===== src/rtl/flick_pkg.sv =====
// flick_pkg: one-hot states, parameter defaults and widths shared by the flick debouncer.
package flick_pkg;
    localparam int SYNC_STAGES_DEF     = 2;
    localparam int DEBOUNCE_CYCLES_DEF = 8;
    localparam int MIN_HIGH_DEF        = 16;
    localparam int PRESS_CNT_W         = 8;
    typedef enum logic [3:0] {
        ST_IDLE         = 4'b0001,
        ST_PRESS_WAIT   = 4'b0010,
        ST_PRESSED      = 4'b0100,
        ST_RELEASE_WAIT = 4'b1000
    } state_t;
endpackage


===== src/rtl/flick_sync.sv =====
// flick_sync: N-stage single-bit synchroniser, asynchronously cleared to 0.
module flick_sync #(
    parameter int N = 2
) (
    input  logic clk,
    input  logic rst_n,
    input  logic i_d,
    output logic o_q
);
    logic [N-1:0] r_sync;
    always_ff @(posedge clk or negedge rst_n) begin
        if (!rst_n) r_sync <= '0;
        else        r_sync <= {r_sync[N-2:0], i_d};
    end
    assign o_q = r_sync[N-1];
endmodule


===== src/rtl/flick_debouncer.sv =====
// flick_debouncer: synchronises, debounces and stretches the flick button into a clean level
// with registered press/release pulses and an accepted-press counter.
module flick_debouncer
    import flick_pkg::*;
#(
    parameter int SYNC_STAGES     = SYNC_STAGES_DEF,
    parameter int DEBOUNCE_CYCLES = DEBOUNCE_CYCLES_DEF,
    parameter int MIN_HIGH        = MIN_HIGH_DEF
) (
    input  logic                   clk,
    input  logic                   rst_n,
    input  logic                   btn_raw,
    output logic                   flick,
    output logic                   flick_rise,
    output logic                   flick_fall,
    output logic [PRESS_CNT_W-1:0] press_cnt
);
    localparam int DW = $clog2(DEBOUNCE_CYCLES) + 1;
    localparam int HW = $clog2(MIN_HIGH) + 1;
    localparam logic [DW-1:0] DEB_LAST  = DW'(DEBOUNCE_CYCLES - 1);
    localparam logic [HW-1:0] HOLD_INIT = HW'(MIN_HIGH - 1);

    state_t                 r_state;
    logic [DW-1:0]          r_deb_cnt;
    logic [HW-1:0]          r_hold_cnt;
    logic                   r_rise;
    logic                   r_fall;
    logic [PRESS_CNT_W-1:0] r_press_cnt;
    logic                   w_sync;

    flick_sync #(.N(SYNC_STAGES)) u_sync (
        .clk   (clk),
        .rst_n (rst_n),
        .i_d   (btn_raw),
        .o_q   (w_sync)
    );

    always_ff @(posedge clk or negedge rst_n) begin
        if (!rst_n) begin
            r_state     <= ST_IDLE;
            r_deb_cnt   <= '0;
            r_hold_cnt  <= '0;
            r_rise      <= 1'b0;
            r_fall      <= 1'b0;
            r_press_cnt <= '0;
        end else begin
            r_rise <= 1'b0;
            r_fall <= 1'b0;
            case (r_state)
                ST_IDLE: if (w_sync) begin
                    r_state   <= ST_PRESS_WAIT;
                    r_deb_cnt <= '0;
                end
                ST_PRESS_WAIT: if (!w_sync) r_state <= ST_IDLE;
                else if (r_deb_cnt == DEB_LAST) begin
                    r_state     <= ST_PRESSED;
                    r_hold_cnt  <= HOLD_INIT;
                    r_rise      <= 1'b1;
                    r_press_cnt <= r_press_cnt + 1'b1;
                end else r_deb_cnt <= r_deb_cnt + 1'b1;
                ST_PRESSED: begin
                    if (r_hold_cnt != '0) r_hold_cnt <= r_hold_cnt - 1'b1;
                    if (r_hold_cnt == '0 && !w_sync) begin
                        r_state   <= ST_RELEASE_WAIT;
                        r_deb_cnt <= '0;
                    end
                end
                // a bounce back high resumes the press with the hold already spent
                ST_RELEASE_WAIT: if (w_sync) r_state <= ST_PRESSED;
                else if (r_deb_cnt == DEB_LAST) begin
                    r_state <= ST_IDLE;
                    r_fall  <= 1'b1;
                end else r_deb_cnt <= r_deb_cnt + 1'b1;
                default: r_state <= ST_IDLE;
            endcase
        end
    end

    assign flick      = (r_state == ST_PRESSED) || (r_state == ST_RELEASE_WAIT);
    assign flick_rise = r_rise;
    assign flick_fall = r_fall;
    assign press_cnt  = r_press_cnt;
endmodule

===== config.mk =====
export PLATFORM = asap7
export DESIGN_NAME = flick_debouncer
export DESIGN_NICKNAME = d
export VERILOG_FILES = /design/src/rtl/flick_pkg.sv /design/src/rtl/flick_sync.sv /design/src/rtl/flick_debouncer.sv
export SDC_FILE = /design/constraint.sdc
export NUM_CORES = 1
export LEC_CHECK = 0
export BUFFER_PORTS_ARGS = -buffer_cell BUFx2_ASAP7_75t_R
export CAP_MARGIN = 20
export CELL_PAD_IN_SITES_DETAIL_PLACEMENT = 0
export CELL_PAD_IN_SITES_GLOBAL_PLACEMENT = 1
export CORE_AREA = 0.8 0.8 8 8.2
export CORNER = TC
export DETAILED_ROUTE_END_ITERATION = 12
export DIE_AREA = 0 0 8.8 9
export GPL_TIMING_DRIVEN = 1
export MAX_ROUTING_LAYER = M5
export PLACE_DENSITY_LB_ADDON = 0.3
export SKIP_LAST_GASP = 1
export SLEW_MARGIN = 40
export SYNTH_ARGS = -nofsm -noshare
export SYNTH_HDL_FRONTEND = slang
export SYNTH_SLANG_ARGS = --single-unit

===== constraint.sdc =====
# times in ps, capacitances in fF
create_clock -name clk -period 310 [get_ports clk]
set_input_delay 31 -clock clk [delete_from_list [all_inputs] [get_ports clk]]
set_output_delay 31 -clock clk [all_outputs]
set_load 2 [all_outputs]

==> metrics.txt, run 1 <==
Via density=5.64; final wirelength=338 um; critical-path cell with the highest stage delay=DFFASRHQNx1; Mapped Cells=139; startpoint types=register; maximum VDD drop=0.00224 V; Layout area overhead=22.2%; post-cts gate resize count=0; Psw=97.9 uW; Max Slew Vio Count=0; Sw Share=41.3%; final net count=194; pin count of the biggest net entering global routing=26; Tmin final=295 ps; CTS tree=built; IO Pins=14; warnings from Yosys=1; Setup Skew=4.57 ps; DR WL M4=14 um; First-pass DRT Iterations=3; Seq pwr share=34.2%; via count=1377; Slew @ Worst Pin=115 ps; number of fill cells=290; CP cell instances=NAND2x2 > OR4x1 > OR2x2 > OR3x1 > OR3x1 > XNOR2x1; max cap viols=0; result of the run=finished clean; Worst Path Buf+Inv=0; reg-to-reg slack, setup=15 ps; n_diodes=0; number of CTS-inserted buffers=3; Cell Area, Synth=20.5 um2; post-DP HPWL=262 um; family with the most delay on the worst path=simple AND/OR/NAND/NOR gates; CP max FO=9; CP required=344 ps; ANT nets after route=0; slew margin rel.=64.2%; Avg Cell Area, Syn=0.147 um2; number of global-route vias before repair=1343; sequential fraction of the synthesis area=46.3%; Rows=27; commonest cells after routing, fill and taps aside=DFFASRHQNx1, TIEHIx1, INVx1; Largest stage delay, worst path=97 ps; setup violators final=0; first-pass GRT wire length=583 um; clk root buf=BUFx2; final setup TNS=0 ps; #FFs+latches synth=25; distinct cell type count after synthesis=31; clock power share=17.7%; Leakage=19.1 nW; Max clock buf depth=2; hold-fix buffer count after cts=3; Iteration-0 DRC Markers=6; Tcrit/Tclk final=95.3%; min-delay worst type=in2async; Pint=139 uW; M3 WL=178 um; WP data arrival=329 ps; CTS H-tree depth=1; # DRC=0; PwrDens=9480 nW/um2; RSZ-0062 raised after global routing=false; Clk Latency, worst-skew pair=51 ps; Setup CP Type=reg2reg; All-Layer GR Usage=7.54%; port buffer count=13; Max Fclk=3.39 GHz; Initial Utilization=39.1%; WL/cell=1.39 um; die area=79.2 um2; GPL Wtd Cong=0.565; Fin Hold WS=4.95 ps; final hold violation count=0; Sinks on Clock Net=25; M2 WL=139 um; Comb pwr share=48.1%; critical path endpoint category=register; share of cells above drive strength 1=34.2%; total gr overflow=0; Die Height=9 um; Clock transition at path regs=41 ps; width of the die=8.80 um; CP dominant cell by count=OR3x1; Core ar.=52.4 um2; Setup Buffers After CTS=0
[cells in the mapped netlist]
cell	number	share of area, %
TIEHIx1	1	0.21
AO32x1	2	1.1
AND3x1	4	1.7
AO31x2	1	1.1
NAND2x2	1	0.71
XNOR2x2	7	5.5
BUFx2	2	0.71
NAND3x1	1	0.78
DFFASRHQNx1	25	46
BUFx3	1	0.43
AND4x1	4	2.0
OA21x2	4	2.0
AO221x1	1	0.71
AO21x1	4	1.7
NOR2x1	5	2.1
OAI22x1	1	0.71
NOR3x1	1	0.78
BUFx6f	3	2.1
AOI211x1	1	0.86
OR4x1	3	1.5
OR3x1	11	4.7
OR2x2	5	2.1
XOR2x2	1	0.78
INVx1	21	4.5
OAI21x1	4	2.3
AND2x2	6	2.6
OR5x1	1	0.57
XNOR2x1	2	1.7
NAND2x1	9	3.8
INVx2	1	0.29
OA211x2	6	3.4
[area by class of cell]
cell class / instances / area, um2 / share of cell area, %
multi-input combinational: 85 / 9.29 / 37.1
clock buffer: 4 / 0.292 / 1.17
sequential: 25 / 9.48 / 37.9
inverter: 22 / 0.977 / 3.91
tap: 54 / 1.57 / 6.30
tie: 25 / 1.09 / 4.37
timing repair buffer: 29 / 2.30 / 9.21
[kinds of logic (layout without fill, tap and decap cells)]
family | Yosys count | in the layout | share of synthesized area (%)
and+or+nand+nor | 51 | 51 | 23.4
other | 1 | 25 | 0.214
DFF | 25 | 25 | 46.3
AOI/OAI and AO/OA | 24 | 24 | 14.0
buffers and inverters | 28 | 55 | 8.05
xor gates and xnor gates | 10 | 10 | 7.98
[state kept, by name, indices dropped and copies added, names as in the netlist]
signal	cells
r_deb_cnt	4
u_sync.r_sync	2
flick_rise	1
press_cnt	8
flick_fall	1
r_hold_cnt	5
r_state	4
[path summary, 6_finish.rpt]
| kind | to | start | depth (start not counted) |
|---|---|---|---|
| min | u_sync.r_sync[0] | rst_n | 2 |
| max in group asynchronous | r_state[0] | rst_n | 2 |
| min in group clk | u_sync.r_sync[0] | btn_raw | 3 |
| max reg2reg | press_cnt[4] | r_state[2] | 6 |
| max | press_cnt[4] | r_state[2] | 6 |
| min reg2reg | u_sync.r_sync[1] | u_sync.r_sync[0] | 1 |
[power by group through the flow]
stage	registers, mW	logic [mW]	clock network [mW]
5_1_grt	0.0818	0.120	0.0453
3_3_place_gp	0.0829	0.112	0
2_1_floorplan	0.0765	0.102	0
6_report	0.0810	0.114	0.0420
4_1_cts	0.0809	0.114	0.0429
3_5_place_dp	0.0834	0.113	0
[through the flow]
step           utilization [%]  power [mW]  cells  instance area [um2]  setup slack, ps
3_3_place_gp              46.8       0.195    237                 24.5             23.5
5_1_grt                   47.8       0.247    244                 25.0             5.06
6_report                  47.8       0.237    244                 25.0             14.7
4_1_cts                   47.8       0.237    244                 25.0             16.0
3_5_place_dp              46.8       0.196    237                 24.5             19.7
2_1_floorplan                -       0.179    163                 21.5             14.3
[per-layer routing]
layer,global-route usage [%],part of all wire [%],up-vias
M2,12.3,41,789
M1,-,-,534
M4,1.41,4.1,10
M7,-,0,-
M5,1.73,2.1,0
M3,12.6,53,44
M6,-,0,0
[worst reg2reg max path, stage delays in order, from the launching register on]
cell	delay (ps)
DFFASRHQNx1	97
NAND2x2	17
OR4x1	42
OR2x2	33
OR3x1	40
OR3x1	37
XNOR2x1	14
Note: power is estimated with default switching activity, not from simulation.
==> inputs of run 2 (changes only) <==
- CORE_AREA: 0.8 0.8 8 8.2 -> 0.8 0.8 7.6 7.8
- DIE_AREA: 0 0 8.8 9 -> 0 0 8.4 8.6
==> run 2 against run 1 <==
Critical path depth is 1 higher. Combinational power is 4% lower. Clock power is 2% lower. Largest power group unchanged. Highest routed layer unchanged.
==> metrics.txt, run 2 (same netlist as run 1, synthesis figures left out) <==
CP required=345 ps (about the same); CTS H-tree depth=1 (unchanged); port buffer count=13 (unchanged); Tot Pwr=231 uW (-2.7%); fin cells=238 (-2.5%); post-cts gate resize count=0 (unchanged); final wirelength=332 um (-1.8%); final hold violation count=0 (unchanged); number of CTS-inserted buffers=3 (unchanged); GPL Wtd Cong=0.558 (-1.2%); share of cells above drive strength 1=33.5% (-0.70 points); setup violators final=0 (unchanged); commonest cells after routing, fill and taps aside=DFFASRHQNx1, TIEHIx1, INVx1; Via density=5.59 (-0.98%); final setup TNS=0 ps (unchanged); RSZ-0062 raised after global routing=false; Reg-to-Reg Start=r_state[2]; Max clock buf depth=2 (unchanged); Max Slew Vio Count=0 (unchanged); Rows=25 (-7.4%); Initial Utilization=44.9% (+5.8 points); width of the die=8.40 um (-4.5%); final net count=192 (-1.0%); slew margin rel.=66.3% (+2.1 points); Sinks on Clock Net=25 (unchanged); M3 WL=175 um (-1.7%); number of fill cells=224 (-23%); critical path endpoint category=register; max FFs per register=8 (unchanged); clk root buf=BUFx2; final core occ=54.2% (+6.5 points); number of global-route vias before repair=1309 (-2.5%); maximum VDD drop=0.00227 V (+1.7%); WP data arrival=328 ps (about the same); CP startpoint=r_state[2]; result of the run=finished clean; min-delay worst type=in2async; Setup Skew=4.52 ps (-0.0554 ps); die area=72.2 um2 (-8.8%); Leakage=18.8 nW (-1.4%); Register Area=9.48 um2 (unchanged); total gr overflow=0 (unchanged); Clock transition at path regs=41 ps (about the same); # DRC=0 (unchanged); Core ar.=45.6 um2 (-13%); CTS tree=built; Post-Place Cells=231 (-2.5%); first-pass GRT wire length=583 um (unchanged); PwrDens=9330 nW/um2 (-1.6%); pin count of the biggest net entering global routing=26 (unchanged); M2 WL=127 um (-8.6%); Fin Hold WS=5.25 ps (+0.306 ps); via count=1330 (-3.4%); Iteration-0 DRC Markers=21 (+15); Slew @ Worst Pin=108 ps (-6.81 ps); WL/cell=1.39 um (+0.70%); startpoint types=register; Layout area overhead=20.8%; Setup CP Type=reg2reg; Tmin final=293 ps (-1.83 ps); Die Height=8.60 um (-4.4%); DR WL M4=21 um (+50%); post-DP HPWL=257 um (-1.9%); max cap viols=0 (unchanged); Multi-input gate area=9.29 um2 (unchanged); Max Fclk=3.41 GHz (+0.62%); All-Layer GR Usage=8.12% (+0.59 points); n_diodes=0 (unchanged); Clk Latency, worst-skew pair=50 ps (about the same); ANT nets after route=0 (unchanged); IO Pins=14 (unchanged); Setup Buffers After CTS=0 (unchanged); First-pass DRT Iterations=2 (-1); Tcrit/Tclk final=94.7% (-0.59 points); CP max FO=8 (-1)
## run 2: final timing paths
kind / cells past startpoint / endpoint / slack [ps]
max in group asynchronous: 2 / r_state[0] / 249
hold reg to reg: 1 / u_sync.r_sync[1] / 45
hold / removal: 2 / r_deb_cnt[1] / 5
setup / recovery: 7 / r_hold_cnt[1] / 17
min in group clk: 3 / u_sync.r_sync[0] / 7
setup reg to reg: 7 / r_hold_cnt[1] / 17
## run 2: area by class of cell
type                       instances  area share [%]
clock buffer                       4            1.18
inverter                          22            3.95
multi-input combinational         85            37.6
sequential                        25            38.3
tap                               50            5.90
tie                               25            4.42
timing repair buffer              27            8.61
## run 2: timing repair
| item | in CTS | in global routing |
|---|---|---|
| endpoints found under the setup margin | 0 | 0 |
| endpoints found under the hold margin | 25 | 0 |
| hold buffers | 3 | 0 |
## run 2: metrics by stage
stage | setup slack, ps | cell area [um2]
floorplan | 14.3 | 21.5
global placement | 22.9 | 24.2
detailed placement | 19.6 | 24.2
CTS | 17.0 | 24.7
global route | 7.21 | 24.7
finish | 16.5 | 24.7
## run 2: where the power goes
group / internal (mW) / leakage, nW / switching [mW]
Sequential: 0.0693 / 3.68 / 0.0115
Combinational: 0.0523 / 14.9 / 0.0565
Clock: 0.0132 / 0.273 / 0.0278
Total: 0.135 / 18.8 / 0.0957
## run 2: critical path, cell delays in order (launching register included)
cell         delay [ps]
DFFASRHQNx1          93
NAND2x2              22
OR4x1                42
OR2x2                29
BUFx3                26
OA211x2              37
INVx1                 9
AND2x2               18
## run 2: layer usage
| metal | part of all wire, % | global-route usage, % | vias to the layer above |
|---|---|---|---|
| M6 | 0 | - | 0 |
| M5 | 2.1 | 1.74 | 0 |
| M2 | 38 | 13.8 | 741 |
| M1 | - | - | 529 |
| M3 | 53 | 13.1 | 51 |
| M7 | 0 | - | - |
| M4 | 6.3 | 1.66 | 9 |
